**config.mk**
```make
export PLATFORM = asap7
export DESIGN_NAME = byte_to_word_packer
export DESIGN_NICKNAME = d
export VERILOG_FILES = /design/src/rtl/byte_to_word_packer_pkg.sv /design/src/rtl/handshake_word_fifo.sv /design/src/rtl/byte_to_word_packer.sv
export SDC_FILE = /design/constraint.sdc
export NUM_CORES = 1
export LEC_CHECK = 0
export BUFFER_PORTS_ARGS = -buffer_cell BUFx2_ASAP7_75t_R
export CAP_MARGIN = 5
export CORE_ASPECT_RATIO = 1.5
export CORE_MARGIN = 1
export CORE_UTILIZATION = 50
export CORNER = TC
export CTS_CLUSTER_SIZE = 40
export DETAILED_ROUTE_END_ITERATION = 8
export PLACE_DENSITY = 0.74
export SYNTH_ARGS = -nofsm -noshare
export SYNTH_HDL_FRONTEND = slang
export SYNTH_HIERARCHICAL = 1
export SYNTH_MINIMUM_KEEP_SIZE = 0
export SYNTH_SLANG_ARGS = --single-unit
```
**constraint.sdc**
```tcl
# times in ps, capacitances in fF
create_clock -name clk -period 1135 [get_ports clk]
set_clock_uncertainty 15 [all_clocks]
set_input_delay 0 -clock clk [delete_from_list [all_inputs] [get_ports clk]]
set_output_delay 0 -clock clk [all_outputs]
set_load 0.5 [all_outputs]
```
**src/rtl/byte_to_word_packer_pkg.sv**
```systemverilog
`default_nettype none
// ============================================================================
// Module      : byte_to_word_packer_pkg
// Description : Shared widths, types and byte-placement helper for the
//               byte-to-word packer.
// Revision    : 1.0 - initial release
// ============================================================================
package byte_to_word_packer_pkg;

    localparam int c_BYTE_W         = 8;
    localparam int c_WORD_W         = 64;
    localparam int c_BYTES_PER_WORD = 8;
    localparam int c_IDX_W          = 3;

    typedef logic [c_BYTE_W-1:0] byte_t;
    typedef logic [c_WORD_W-1:0] word_t;
    typedef logic [c_IDX_W-1:0]  idx_t;

    // Byte k lands at bit offset 8*(7-k), i.e. {~k, 3'b000}, so byte 0 is the MSB.
    function automatic word_t place_byte(input byte_t b, input idx_t k);
        return word_t'(b) << {~k, 3'b000};
    endfunction

endpackage
`default_nettype wire

```
**src/rtl/handshake_word_fifo.sv**
```systemverilog
`default_nettype none
// ============================================================================
// Module      : handshake_word_fifo
// Description : Circular FIFO with isReady/canReceive handshakes on both
//               sides, synchronous flush, output forced to zero when empty.
// Revision    : 1.0 - initial release
// ============================================================================
module handshake_word_fifo #(
    parameter int WIDTH = 64,
    parameter int DEPTH = 2
) (
    input  logic             clk,
    input  logic             rst,
    input  logic             clear,
    input  logic [WIDTH-1:0] in,
    input  logic             in_isReady,
    output logic             in_canReceive,
    output logic [WIDTH-1:0] out,
    output logic             out_isReady,
    input  logic             out_canReceive
);

    localparam int c_PTR_W = (DEPTH > 1) ? $clog2(DEPTH) : 1;
    localparam int c_CNT_W = $clog2(DEPTH + 1);

    logic [WIDTH-1:0]   r_mem [DEPTH];
    logic [c_PTR_W-1:0] r_wr_ptr;
    logic [c_PTR_W-1:0] r_rd_ptr;
    logic [c_CNT_W-1:0] r_count;

    logic w_push;
    logic w_pop;

    // Readiness depends only on occupancy and reset, never on the data-side inputs.
    assign in_canReceive = !rst && (r_count < c_CNT_W'(DEPTH));
    assign out_isReady   = (r_count != '0);
    assign out           = out_isReady ? r_mem[r_rd_ptr] : '0;

    assign w_push = in_isReady && in_canReceive;
    assign w_pop  = out_isReady && out_canReceive;

    function automatic logic [c_PTR_W-1:0] next_ptr(input logic [c_PTR_W-1:0] p);
        return (p == c_PTR_W'(DEPTH - 1)) ? '0 : p + c_PTR_W'(1);
    endfunction

    // Storage write; slot contents need no reset because out is gated by occupancy.
    always_ff @(posedge clk) begin
        if (w_push && !clear) begin
            r_mem[r_wr_ptr] <= in;
        end
    end

    // Pointer and occupancy bookkeeping; clear overrides any push or pop.
    always_ff @(posedge clk or posedge rst) begin
        if (rst) begin
            r_wr_ptr <= '0;
            r_rd_ptr <= '0;
            r_count  <= '0;
        end else if (clear) begin
            r_wr_ptr <= '0;
            r_rd_ptr <= '0;
            r_count  <= '0;
        end else begin
            if (w_push) begin
                r_wr_ptr <= next_ptr(r_wr_ptr);
            end
            if (w_pop) begin
                r_rd_ptr <= next_ptr(r_rd_ptr);
            end
            if (w_push && !w_pop) begin
                r_count <= r_count + c_CNT_W'(1);
            end else if (w_pop && !w_push) begin
                r_count <= r_count - c_CNT_W'(1);
            end
        end
    end

endmodule
`default_nettype wire

```
**src/rtl/byte_to_word_packer.sv**
```systemverilog
`default_nettype none
// ============================================================================
// Module      : byte_to_word_packer
// Description : Packs a host byte stream MSB-first into 64-bit words; a word
//               is committed on its 8th byte or on a byte flagged in_last,
//               then queued for the core in a small handshake FIFO.
// Revision    : 1.0 - initial release
// ============================================================================
module byte_to_word_packer
    import byte_to_word_packer_pkg::*;
#(
    parameter int DEPTH = 2
) (
    input  logic                clk,
    input  logic                rst,
    input  logic                clear,
    input  logic [c_BYTE_W-1:0] in,
    input  logic                in_last,
    input  logic                in_isReady,
    output logic                in_canReceive,
    output logic [c_WORD_W-1:0] out,
    output logic                out_isReady,
    input  logic                out_canReceive
);

    idx_t  r_idx;
    word_t r_acc;

    logic  w_fifo_can;
    logic  w_byte_xfer;
    logic  w_commit;
    word_t w_word;

    assign w_byte_xfer   = in_isReady && w_fifo_can;
    assign w_commit      = w_byte_xfer &&
                           (in_last || (r_idx == idx_t'(c_BYTES_PER_WORD - 1)));
    // Later byte positions are still zero in the accumulator, giving zero fill on a short field.
    assign w_word        = r_acc | place_byte(in, r_idx);
    assign in_canReceive = w_fifo_can;

    // Byte index and partial-word accumulator; cleared on commit, flush or reset.
    always_ff @(posedge clk or posedge rst) begin
        if (rst) begin
            r_idx <= '0;
            r_acc <= '0;
        end else if (clear || w_commit) begin
            r_idx <= '0;
            r_acc <= '0;
        end else if (w_byte_xfer) begin
            r_idx <= r_idx + idx_t'(1);
            r_acc <= w_word;
        end
    end

    handshake_word_fifo #(
        .WIDTH (c_WORD_W),
        .DEPTH (DEPTH)
    ) u_fifo (
        .clk            (clk),
        .rst            (rst),
        .clear          (clear),
        .in             (w_word),
        .in_isReady     (w_commit),
        .in_canReceive  (w_fifo_can),
        .out            (out),
        .out_isReady    (out_isReady),
        .out_canReceive (out_canReceive)
    );

endmodule
`default_nettype wire

```
Word level (Yosys, flattened, before mapping):

Memories as Yosys holds them, arrays and structs flattened.
Index checks and enable logic that the tools add are counted.

* memories: 1
* word-level logic and storage cells: 51
* RAM bits: 128
* output and inout port bits: 66
* bits of input ports: 14
* bits in registers: 71

Memories
* u_fifo.r_mem: words 2, width 64, read ports 1, clocked after Yosys merged registers in 0, wr ports 1, line handshake_word_fifo.sv:26 `logic [WIDTH-1:0] r_mem [DEPTH];`

* multiplexer cells: 16
* shift operators: 1
* eq/ne operators: 1
* reductions and logical operators: 19
* add/subtract/negate cells: 5
* bitwise operators: 2
* order comparisons: 1

Operators by type and width (number)
* $mux 64: 3
* $or 64x64->64: 1
* $shl 8x6->64: 1
* $logic_and 1x1->1: 8
* $mux 1: 8
* $reduce_bool 2->1: 4
* $mux 2: 3
* $mux 3: 2
* $logic_not 1->1: 4
* $add 3x1->3 const B: 1
* $eq 3x3->1 const B: 1
* $not 3->3: 1
* $reduce_bool 3->1: 1
* $add 1x1->1 const B: 2
* $add 2x1->2 const B: 1
* $logic_or 1x1->1: 2
* $lt 2x2->1 const B: 1
* $sub 2x1->2 const B: 1

Depth between registers and ports, before layout:

Gate-level depths: netlist of run 1.

* word-level depth: 10
* mapped depth: 11
* gate-level depth less buffers: 8

Modules after synthesis:

The synthesis of run 1 kept the hierarchy.

Modules (own cells, without submodules)
* handshake_word_fifo: times used 1, cells an instance 655, area an instance 85.935 um^2, seq. area each 38.841 um^2
* byte_to_word_packer: times used 1, cells an instance 318, area an instance 46.219 um^2, seq. area each 25.398 um^2

Least setup slack after synthesis of run 1:

OpenSTA, ideal clock, no wires.

* path kind: register -> register
* start: register r_idx[0]
* end: memory u_fifo.r_mem[1][43]
* library setup time: 17.5 ps
* data arrival time: 347.3 ps
* clock period less this slack: 379.7 ps
* stages on the path, launching flop included: 11
* slack: 755.3 ps
* path buffers: 3
* data required time: 1102.5 ps
* path through: DFFASRHQNx1 -> INVx1 -> AND3x1 -> BUFx2 -> OA21x2 -> INVx1 -> OR5x1 -> BUFx6f -> BUFx12f -> NAND2x1 -> OA21x2

* cells in the longest elaborated chain, start to end: 7
* elaborated cells between the ends (all ways): 10
* those cells by class: eq/ne (1); shift (1); mux (2); bitwise (2); reduce/logical (4)

Ends and longest elaborated chain
* from (decl): line byte_to_word_packer.sv:26 `idx_t r_idx;`
* from (signal assigned): line byte_to_word_packer.sv:50 `r_idx <= r_idx + idx_t'(1);`
* $eq 3x3->1: line byte_to_word_packer.sv:36 `(in_last || (r_idx == idx_t'(c_BYTES_PER_WORD - 1)));`
* $logic_or 1x1->1: line byte_to_word_packer.sv:36
* $logic_and 1x1->1: line byte_to_word_packer.sv:35 `assign w_commit = w_byte_xfer &&`
* named net w_commit: line byte_to_word_packer.sv:31 `logic w_commit;`
* $logic_and 1x1->1: line handshake_word_fifo.sv:39 `assign w_push = in_isReady && in_canReceive;`
* $logic_and 1x1->1: line handshake_word_fifo.sv:48 `if (w_push && !clear) begin`
* $mux 1: line handshake_word_fifo.sv:48
* $mux 1 (implied by the code): line handshake_word_fifo.sv:49 `r_mem[r_wr_ptr] <= in;`
* to (decl): line handshake_word_fifo.sv:26

The timed path passes the listed nets, and every way through them passes these cells.

Final worst setup path of run 1:

* start: register r_idx[0]
* end: memory u_fifo.r_mem[0][61]

The elaborated chain is that of the path after synthesis.

==> flow_metrics.tcl, run 1 <==
set metrics [dict create \
    initial_utilization_pct 50.7 \
    routed_wl_mm 2.47 \
    wire_per_inst_um 1.91 \
    first_pass_iters 4 \
    layout.cells.non_filler 1298 \
    clockBufferDepth 2 \
    post-dp-hpwl_mm 1.49 \
    numPortBuffers 79 \
    cts_resized 0 \
    pwr_density_cell_mw_per_mm2 3150 \
    fillCellCount 1341 \
    slew_headroom_pct 1.11 \
    die_h_um 21.9 \
    dieArea_um2 335 \
    dp_slack_ps 630 \
    synth_warnings 33 \
    syn2layout_area_growth_pct 12.9 \
    layout_setup_ws_ps 570 \
    grt_max_degree 129 \
    final-max-slew-violation-count 0 \
    route.vias.total 8887 \
    antenna-diode-count 0 \
    async_flop_share_pct 35.7 \
    final_nets 1153 \
    power_mw 0.470 \
    setup_viol 0 \
    insertion_delay_ps 86 \
    p_leak_nw 129 \
    critPathRequiredTime_ps 1199 \
    grt_pass1_vias 8032 \
    worst_setup_path_start_kind "flop" \
    crit_path_end_kind "flop" \
    synth_seq_cells 199 \
    cts_root_buf "BUFx4" \
    drtAntennaViolNets 0 \
    cts_sinks 199 \
    clk_pin_slew_worst_paths_ps 17 \
    place_inst 1195 \
    io-pin-count 80 \
    post-route-period-util_pct 49.8 \
    dr.first_iter.drc_count 242 \
    critPathKind "flop to flop" \
    ir_drop_uv 1270 \
    grt_pass1_wl_mm 3.91 \
    grt_usage_pct 9.09 \
    rows 73 \
    ys.flop_type "DFFHQNx1" \
    cp_data_arrival_time_ps 629 \
    die_w_um 15.3 \
    coreArea_um2 261 \
    post-route-min-period_ps 565 \
    whs_ps 6.69 \
    drcViolationCount 0 \
    wl_m2_um 878 \
    status "completed" \
    rsz0062_at_grt "false" \
    grt.overflow.total 0 \
    m4RoutedLength_um 197 \
    drt-vias-per-instance 6.85 \
    yosysUniqueCellTypes 26 \
    cts_tree "built" \
    path_max_fanout 96 \
    timing.fmax_mhz 1770 \
    cts_buffers 17 \
    drive_gt1_share_pct 29.3 \
    max_cap_viol_count 0 \
    synthCells 973 \
    hold_class "input pin to flop" \
    cts_htree_levels 4 \
    worst_pin_slew_ps 316 \
    final.setup.tns_ps 0 \
    syn_area_um2 132 \
    syn_area_per_cell_um2 0.136 \
    cts_setup_buffers 0 \
    hold_viol 0 \
    dr_wl_m3_mm 1.34 \
    place_congestion 0.549 \
    synth-seq-area-share_pct 48.6 \
]
-- registers in the layout, summed over array words and instances (netlist names) --
signal           cells
u_fifo/r_mem       128
r_acc               64
r_idx                3
u_fifo/r_count       2
u_fifo/r_rd_ptr      1
u_fifo/r_wr_ptr      1
-- power by group --
part	total, mW	internal [mW]	switching, mW
logic	0.0664	0.0367	0.0296
clock network	0.176	0.103	0.0727
registers	0.228	0.211	0.0175
total	0.470	0.350	0.120
-- critical path: stages, from the launching register on --
cell and delay (ps):
DFFASRHQNx1 82, INVx1 41, AND3x1 60, OA21x2 40, AND5x2 102, BUFx6f 55
NOR2x1 37, AO21x1 29
-- layer usage --
metal | part of all wire, % | global-route usage, %
M2 | 35 | 19.3
M3 | 54 | 19.9
M4 | 8.0 | 2.29
M5 | 2.5 | 2.60
M6 | 0 | 0
M7 | 0 | 0
-- cells in the mapped netlist, drive strengths merged, types with 4 or more instances --
| master | n | area, um2 |
|---|---|---|
| NOR2 | 66 | 5.77 |
| INV | 139 | 6.11 |
| NAND2 | 131 | 11.5 |
| AOI21 | 4 | 0.467 |
| BUF | 79 | 8.16 |
| AND2 | 11 | 0.962 |
| OA211 | 64 | 7.46 |
| DFFASRHQN | 71 | 26.9 |
| OA21 | 67 | 6.84 |
| AO21 | 132 | 11.5 |
| DFFHQN | 128 | 37.3 |
| AND3 | 12 | 1.05 |
| AO32 | 58 | 6.77 |
-- layout by cell type, fill, tap and decap left out --
master	Yosys	final
BUFx2	44	154
INVx1	138	137
AO21x1	132	132
NAND2x1	131	131
DFFHQNx1	128	128
DFFASRHQNx1	71	71
TIEHIx1	2	71
OA21x2	67	67
NOR2x1	66	66
OA211x2	64	64
AO32x1	58	58
BUFx10	0	19
AND3x1	12	12
AND2x2	11	11
BUFx3	14	5
AOI21x1	4	4
OR3x1	3	3
BUFx24	0	3
BUFx8	0	2
BUFx6f	14	2
AO22x2	1	1
INVx2	0	1
BUFx4	0	1
INVx5	0	1
BUFx4f	1	1
INVx6	0	1
OR2x2	1	1
INVx3	1	1
XNOR2x2	1	1
XOR2x2	1	1
AND5x2	1	1
OR5x1	1	1
-- through the flow --
step | utilization, % | area (um2)
2_1_floorplan | - | 135
3_3_place_gp | 52.8 | 138
3_5_place_dp | 52.8 | 138
4_1_cts | 57.1 | 149
5_1_grt | 57.2 | 149
6_report | 57.2 | 149
-- timing repair --
action	CTS	global route
endpoints found under the setup margin	0	0
hold buffers	70	0
endpoints found under the hold margin	222	0
-- area by class of cell --
class / count / area (um2) / area share, %
clock buffer: 30 / 5.69 / 3.81
clock inverter: 2 / 0.219 / 0.147
inverter: 139 / 6.12 / 4.10
multi-input combinational: 554 / 53.6 / 35.9
sequential: 199 / 64.2 / 43.1
tap: 146 / 4.26 / 2.85
tie: 71 / 3.11 / 2.08
timing repair buffer: 157 / 12.0 / 8.06
-- kinds of logic after synthesis --
kind of cell	share of synthesized area (%)
other cells	0.0662
compound gates	25.1
buf+inv	10.8
simple gates	15.1
flops	48.6
xor+xnor	0.243
-- path summary, 6_finish.rpt --
path,cells after the start,start,slack [ps],to
worst max-delay path,7,r_idx[0]$_DFFE_PP0P_,570,u_fifo/r_mem[0][61]$_DFFE_PP_
worst min-delay path,7,clear,7,r_idx[0]$_DFFE_PP0P_
worst max register to register,7,r_idx[0]$_DFFE_PP0P_,570,u_fifo/r_mem[0][61]$_DFFE_PP_
worst min register to register,2,u_fifo/r_mem[1][36]$_DFFE_PP_,50,u_fifo/r_mem[1][36]$_DFFE_PP_
max in group asynchronous,8,rst,952,r_acc[7]$_DFFE_PP0P_
min in group asynchronous,8,rst,12,u_fifo/r_wr_ptr$_DFFE_PP0P_
(Power assumes the default switching activity.)
==> run 2: changes to the inputs <==
--- a/config.mk
+++ b/config.mk
@@ -5,6 +5,7 @@
 export SDC_FILE = /design/constraint.sdc
 export NUM_CORES = 1
 export LEC_CHECK = 0
+export ABC_AREA = 1
 export BUFFER_PORTS_ARGS = -buffer_cell BUFx2_ASAP7_75t_R
 export CAP_MARGIN = 5
 export CORE_ASPECT_RATIO = 1.5
==> constraint.sdc (replaced) <==
# times in ps, capacitances in fF
create_clock -name clk -period 560 [get_ports clk]
set_clock_uncertainty 15 [all_clocks]
set_input_delay 0 -clock clk [delete_from_list [all_inputs] [get_ports clk]]
set_output_delay 0 -clock clk [all_outputs]
set_load 0.5 [all_outputs]
==> flow_metrics.tcl, run 2 <==
set metrics [dict create \
    cts_sinks 199 \
    synth_fa_ha_area_share_pct 0 \
    clk_pin_slew_worst_paths_ps 14 \
    fin_util_pct 57.2 \
    worst_setup_path_start_kind "flop" \
    die_w_um 16.4 \
    grt_max_degree 70 \
    synth_compound_area_share_pct 28.5 \
    drcViolationCount 0 \
    grt.overflow.total 0 \
    setup_viol 0 \
    numPortBuffers 79 \
    final.setup.tns_ps 0 \
    min_from "in_last" \
    yosysUniqueCellTypes 26 \
    synth_seq_cells 199 \
    grt_usage_pct 9.20 \
    rows 79 \
    worst_pin_slew_ps 270 \
    p_leak_nw 155 \
    cp_data_arrival_time_ps 533 \
    multiInputGateArea_um2 69.0 \
    path_max_fanout 69 \
    crit_slowest_cell "DFFASRHQNx1" \
    synth-simple-area-share_pct 15.5 \
    cpPeakStageDelay_ps 88 \
    largestRegisters "u_fifo/r_mem (128), r_acc (64), r_idx (3)" \
    synth_warnings 33 \
    pwr_density_cell_mw_per_mm2 7400 \
    syn_area_per_cell_um2 0.125 \
    hold_viol 0 \
    power_mw 1.30 \
    synth-seq-area-share_pct 41.1 \
    r2r_cells 10 \
    syn_area_um2 156 \
    rsz0062_at_grt "false" \
    crit_start "u_fifo/r_count[1]$_DFFE_PP0P_" \
    drt-vias-per-instance 6.32 \
    hold_class "input pin to flop" \
    synth_top_area_cell "DFFHQNx1" \
    synthXorXnorAreaFrac_pct 0.103 \
    routed_wl_mm 2.84 \
    cts_root_buf "BUFx8" \
    cts_htree_levels 4 \
    yosysTopAreaCellShare_pct 23.9 \
    critPathKind "flop to flop" \
    final_nets 1437 \
    min_path_cells 8 \
    place_congestion 0.577 \
    netlist_top_cells_count "332 x INVx1, 155 x NAND2x1, 137 x OAI21x1, 132 x AOI21x1" \
    top_register "u_fifo/r_mem" \
    post-dp-hpwl_mm 1.98 \
    post-route-min-period_ps 482 \
    syn2layout_area_growth_pct 12.1 \
    route.vias.total 10100 \
    insertion_delay_ps 81 \
    timing.fmax_mhz 2080 \
    clockBufferDepth 2 \
    largest_reg_flops 128 \
    antenna-diode-count 0 \
    drive_gt1_share_pct 26.1 \
    cts_tree "built" \
    crit_path_end_kind "flop" \
    synth_comb_area_leader "compound AO/OA/AOI/OAI gates" \
    seqCellArea_um2 64.2 \
    drtAntennaViolNets 0 \
    io-pin-count 80 \
    worstReg2RegStart "u_fifo/r_count[1]$_DFFE_PP0P_" \
    dr.first_iter.drc_count 147 \
    slew_headroom_pct 15.8 \
    first_pass_iters 3 \
    critPathRequiredTime_ps 611 \
    ys.flop_type "DFFHQNx1" \
    coreArea_um2 306 \
    grt_pass1_wl_mm 4.58 \
    path_cells "INVx1 > NOR2x1 > AND2x2 > INVx1 > NOR2x1 > NAND3x2 > OR3x2 > BUFx10 > NAND2x2 > OAI21x1" \
    cts_resized 0 \
    final-max-slew-violation-count 0 \
    yosysMostFrequentCell "INVx1" \
    die_h_um 23.7 \
    synthCells 1255 \
    ir_drop_uv 2890 \
    max_cap_viol_count 0 \
    initial_utilization_pct 51.0 \
    layout_common_cells "330 x INVx1, 155 x NAND2x1, 139 x BUFx2" \
    status "completed" \
    yosys-top-cells-area "DFFHQNx1 24%, DFFASRHQNx1 17%, OAI21x1 10%" \
    final_common_cell "INVx1" \
    post-route-period-util_pct 86.0 \
    async_flop_share_pct 35.7 \
    cts_buffers 17 \
    wire_per_inst_um 1.78 \
    dieArea_um2 389 \
    grt_pass1_vias 9401 \
    fillCellCount 1622 \
]
==> run 2: path summary, 6_finish.rpt <==
kind / slack, ps / end
worst min register to register: 45 / u_fifo/r_wr_ptr$_DFFE_PP0P_
worst max-delay path: 78 / u_fifo/r_mem[0][17]$_DFFE_PP_
worst min-delay path: 7 / u_fifo/r_wr_ptr$_DFFE_PP0P_
max in group asynchronous: 382 / r_acc[48]$_DFFE_PP0P_
min in group asynchronous: 8 / r_acc[41]$_DFFE_PP0P_
worst max register to register: 78 / u_fifo/r_mem[0][17]$_DFFE_PP_
==> run 2: cell families (layout without fill, tap and decap cells) <==
| logic type | count (synthesis) | in the layout |
|---|---|---|
| AO/OA/AOI/OAI | 399 | 399 |
| XOR/XNOR | 1 | 1 |
| buffers and inverters | 410 | 522 |
| flip-flops | 199 | 199 |
| other | 2 | 71 |
| AND/OR/NAND/NOR | 244 | 244 |
==> run 2: worst max-delay path, delay by kind of cell, from the launching register on <==
kind	cells	cell delay (ps)
flops	1	88
buf+inv	3	89
simple gates	6	182
compound gates	1	16
==> run 2: cell type report <==
cell class | count | area share (%)
multi-input combinational | 644 | 39.4
sequential | 199 | 36.6
timing repair buffer | 156 | 6.92
clock inverter | 11 | 0.690
inverter | 334 | 8.38
tie | 71 | 1.77
clock buffer | 21 | 3.62
tap | 158 | 2.63
==> run 2: through the flow <==
| stage | instances | cell area (um2) | worst slack (ps) | hold slack [ps] |
|---|---|---|---|---|
| after floorplan | 1324 | 159 | 210 | -31.2 |
| after global placement | 1502 | 163 | 141 | -3.19 |
| after CTS | 1594 | 175 | 132 | 2.71 |
| after detailed placement | 1502 | 163 | 134 | -2.57 |
| after global routing | 1594 | 175 | 103 | 6.05 |
| final | 1594 | 175 | 78.3 | 7.36 |
==> run 2: timing repair <==
action,in CTS,in global routing
hold endpoints to repair,223,0
setup buffers,0,0
hold buffers,60,0
==> run 2: power by group <==
| group | internal, mW | leakage [nW] | switching, mW |
|---|---|---|---|
| clock | 0.252 | 11.3 | 0.177 |
| combinational | 0.213 | 106 | 0.242 |
| sequential | 0.402 | 38.1 | 0.0112 |
| total | 0.867 | 155 | 0.431 |
==> run 2: metal layers <==
metal / vias up / GRT usage (%) / wire (um)
M2: 5504 / 19.9 / 1020
M6: 0 / 0 / 0
M4: 57 / 2.45 / 228
M1: 4058 / - / -
M3: 449 / 20.0 / 1530
M5: 0 / 2.26 / 58
M7: - / 0 / 0
==> run 3: changes to the inputs <==
--- a/config.mk
+++ b/config.mk
@@ -5,7 +5,6 @@
 export SDC_FILE = /design/constraint.sdc
 export NUM_CORES = 1
 export LEC_CHECK = 0
-export ABC_AREA = 1
 export BUFFER_PORTS_ARGS = -buffer_cell BUFx2_ASAP7_75t_R
 export CAP_MARGIN = 5
 export CORE_ASPECT_RATIO = 1.5
@@ -14,6 +13,7 @@
 export CORNER = TC
 export CTS_CLUSTER_SIZE = 40
 export DETAILED_ROUTE_END_ITERATION = 8
+export MAX_ROUTING_LAYER = M5
 export PLACE_DENSITY = 0.74
 export SYNTH_ARGS = -nofsm -noshare
 export SYNTH_HDL_FRONTEND = slang
==> flow_metrics.tcl, run 3 (synthesized netlist as in run 1, its figures left out) <==
set metrics [dict create \
    status "completed" \
    setup_viol 0 \
    dieArea_um2 335 \
    largest_reg_flops 128 \
    place_congestion 0.572 \
    dr.first_iter.drc_count 214 \
    cts_resized 0 \
    die_w_um 15.3 \
    cts_sinks 199 \
    final.setup.tns_ps 0 \
    top_register "u_fifo/r_mem" \
    hold_class "input pin to flop" \
    post-route-period-util_pct 85.3 \
    syn2layout_area_growth_pct 12.2 \
    cts_tree "built" \
    cpPeakStageDelay_ps 82 \
    cp_data_arrival_time_ps 535 \
    drive_gt1_share_pct 29.5 \
    fillCellCount 1346 \
    grt_pass1_vias 8082 \
    layout_common_cells "151 x BUFx2, 138 x INVx1, 132 x AO21x1" \
    drt-vias-per-instance 6.77 \
    post-dp-hpwl_mm 1.55 \
    clockBufferDepth 2 \
    final_nets 1158 \
    die_h_um 21.9 \
    crit_slowest_cell "DFFASRHQNx1" \
    pwr_density_cell_mw_per_mm2 6030 \
    dp_slack_ps 97.4 \
    timing.fmax_mhz 2090 \
    first_pass_iters 4 \
    final_common_cell "BUFx2" \
    coreArea_um2 261 \
    whs_ps 7.35 \
    antenna-diode-count 0 \
    grt_usage_pct 12.0 \
    slew_headroom_pct 30.1 \
    ir_drop_uv 2220 \
    rows 73 \
    cts_htree_levels 4 \
    initial_utilization_pct 50.7 \
    crit_path_end_kind "flop" \
    cts_setup_buffers 0 \
    worst_setup_path_start_kind "flop" \
    route.vias.total 8814 \
    final-max-slew-violation-count 0 \
    p_leak_nw 127 \
    clk_pin_slew_worst_paths_ps 17 \
    cts_buffers 17 \
    max_cap_viol_count 0 \
    drtAntennaViolNets 0 \
    wire_per_inst_um 1.89 \
    routed_wl_mm 2.46 \
    drcViolationCount 0 \
    place_inst 1201 \
    path_cells "INVx1 > AND3x1 > OA21x2 > INVx1 > OR5x1 > BUFx3 > NAND2x1 > OA21x2" \
    layout.cells.non_filler 1302 \
    path_max_fanout 56 \
    cts_root_buf "BUFx4" \
    critPathKind "flop to flop" \
    post-route-min-period_ps 478 \
    insertion_delay_ps 87 \
    worst_pin_slew_ps 224 \
    critPathRequiredTime_ps 617 \
    rsz0062_at_grt "false" \
    numPortBuffers 79 \
    cts_hold_buf 69 \
    fin_util_pct 56.9 \
    hold_viol 0 \
    layout_setup_ws_ps 82.2 \
    grt.overflow.total 0 \
    grt_pass1_wl_mm 3.95 \
    grt_max_degree 66 \
    largestRegisters "u_fifo/r_mem (128), r_acc (64), r_idx (3)" \
    io-pin-count 80 \
]
-- run 3: changes by cell type in the layout (fill, tap and decap cells not counted), sizes merged, moves of 61 or more --
cell and change:
OAI21 -137, AO21 +130, OA211 +64, OA21 -61, AOI21 -128, INV -196, NAND2 -64
-- run 3: per-layer routing --
layer | track usage, % | up-vias | wire, um | share of wire, %
M7 | - | - | 0 | 0
M6 | - | 0 | 0 | 0
M5 | 2.69 | 0 | 64 | 2.6
M4 | 2.34 | 69 | 187 | 7.6
M3 | 20.2 | 425 | 1330 | 54
M2 | 19.5 | 4812 | 881 | 36
M1 | - | 3508 | - | -
-- run 3: final timing paths --
check	from	endpoint	slack [ps]	cells past startpoint
setup / recovery	r_idx[0]$_DFFE_PP0P_	u_fifo/r_mem[1][11]$_DFFE_PP_	82	8
hold / removal	clear	u_fifo/r_count[0]$_DFFE_PP0P_	7	7
setup reg to reg	r_idx[0]$_DFFE_PP0P_	u_fifo/r_mem[1][11]$_DFFE_PP_	82	8
hold reg to reg	u_fifo/r_mem[1][26]$_DFFE_PP_	u_fifo/r_mem[1][26]$_DFFE_PP_	51	2
max in group asynchronous	rst	r_acc[17]$_DFFE_PP0P_	376	8
min in group asynchronous	rst	u_fifo/r_rd_ptr$_DFFE_PP0P_	11	8
-- run 3: stage by stage --
step	power, mW	area (um2)
6_report	0.895	148
5_1_grt	0.920	148
4_1_cts	0.897	148
3_5_place_dp	0.600	138
3_3_place_gp	0.598	138
2_1_floorplan	0.588	135
-- run 3: final cells by class --
type	instances	area [um2]	area share [%]
tie cells	71	3.11	2.09
clock inverters	10	1.14	0.767
flip-flops and latches	199	64.2	43.3
multi-input cells	554	53.6	36.1
inverters	139	6.12	4.13
repair buffers	162	12.2	8.21
well taps	146	4.26	2.87
clock buffers	21	3.75	2.53
-- run 3: critical path, delay by kind of cell (launching register included) --
kind | cells | cell delay [ps]
buf+inv | 3 | 111
flops | 1 | 82
compound gates | 2 | 66
simple gates | 3 | 148
-- run 3: report_power, final --
group	switching (mW)	total [mW]	leakage, nW	internal [mW]
Combinational	0.0598	0.134	81.6	0.0745
Sequential	0.0352	0.462	38.4	0.427
Clock	0.155	0.299	6.54	0.144
Total	0.250	0.895	127	0.645
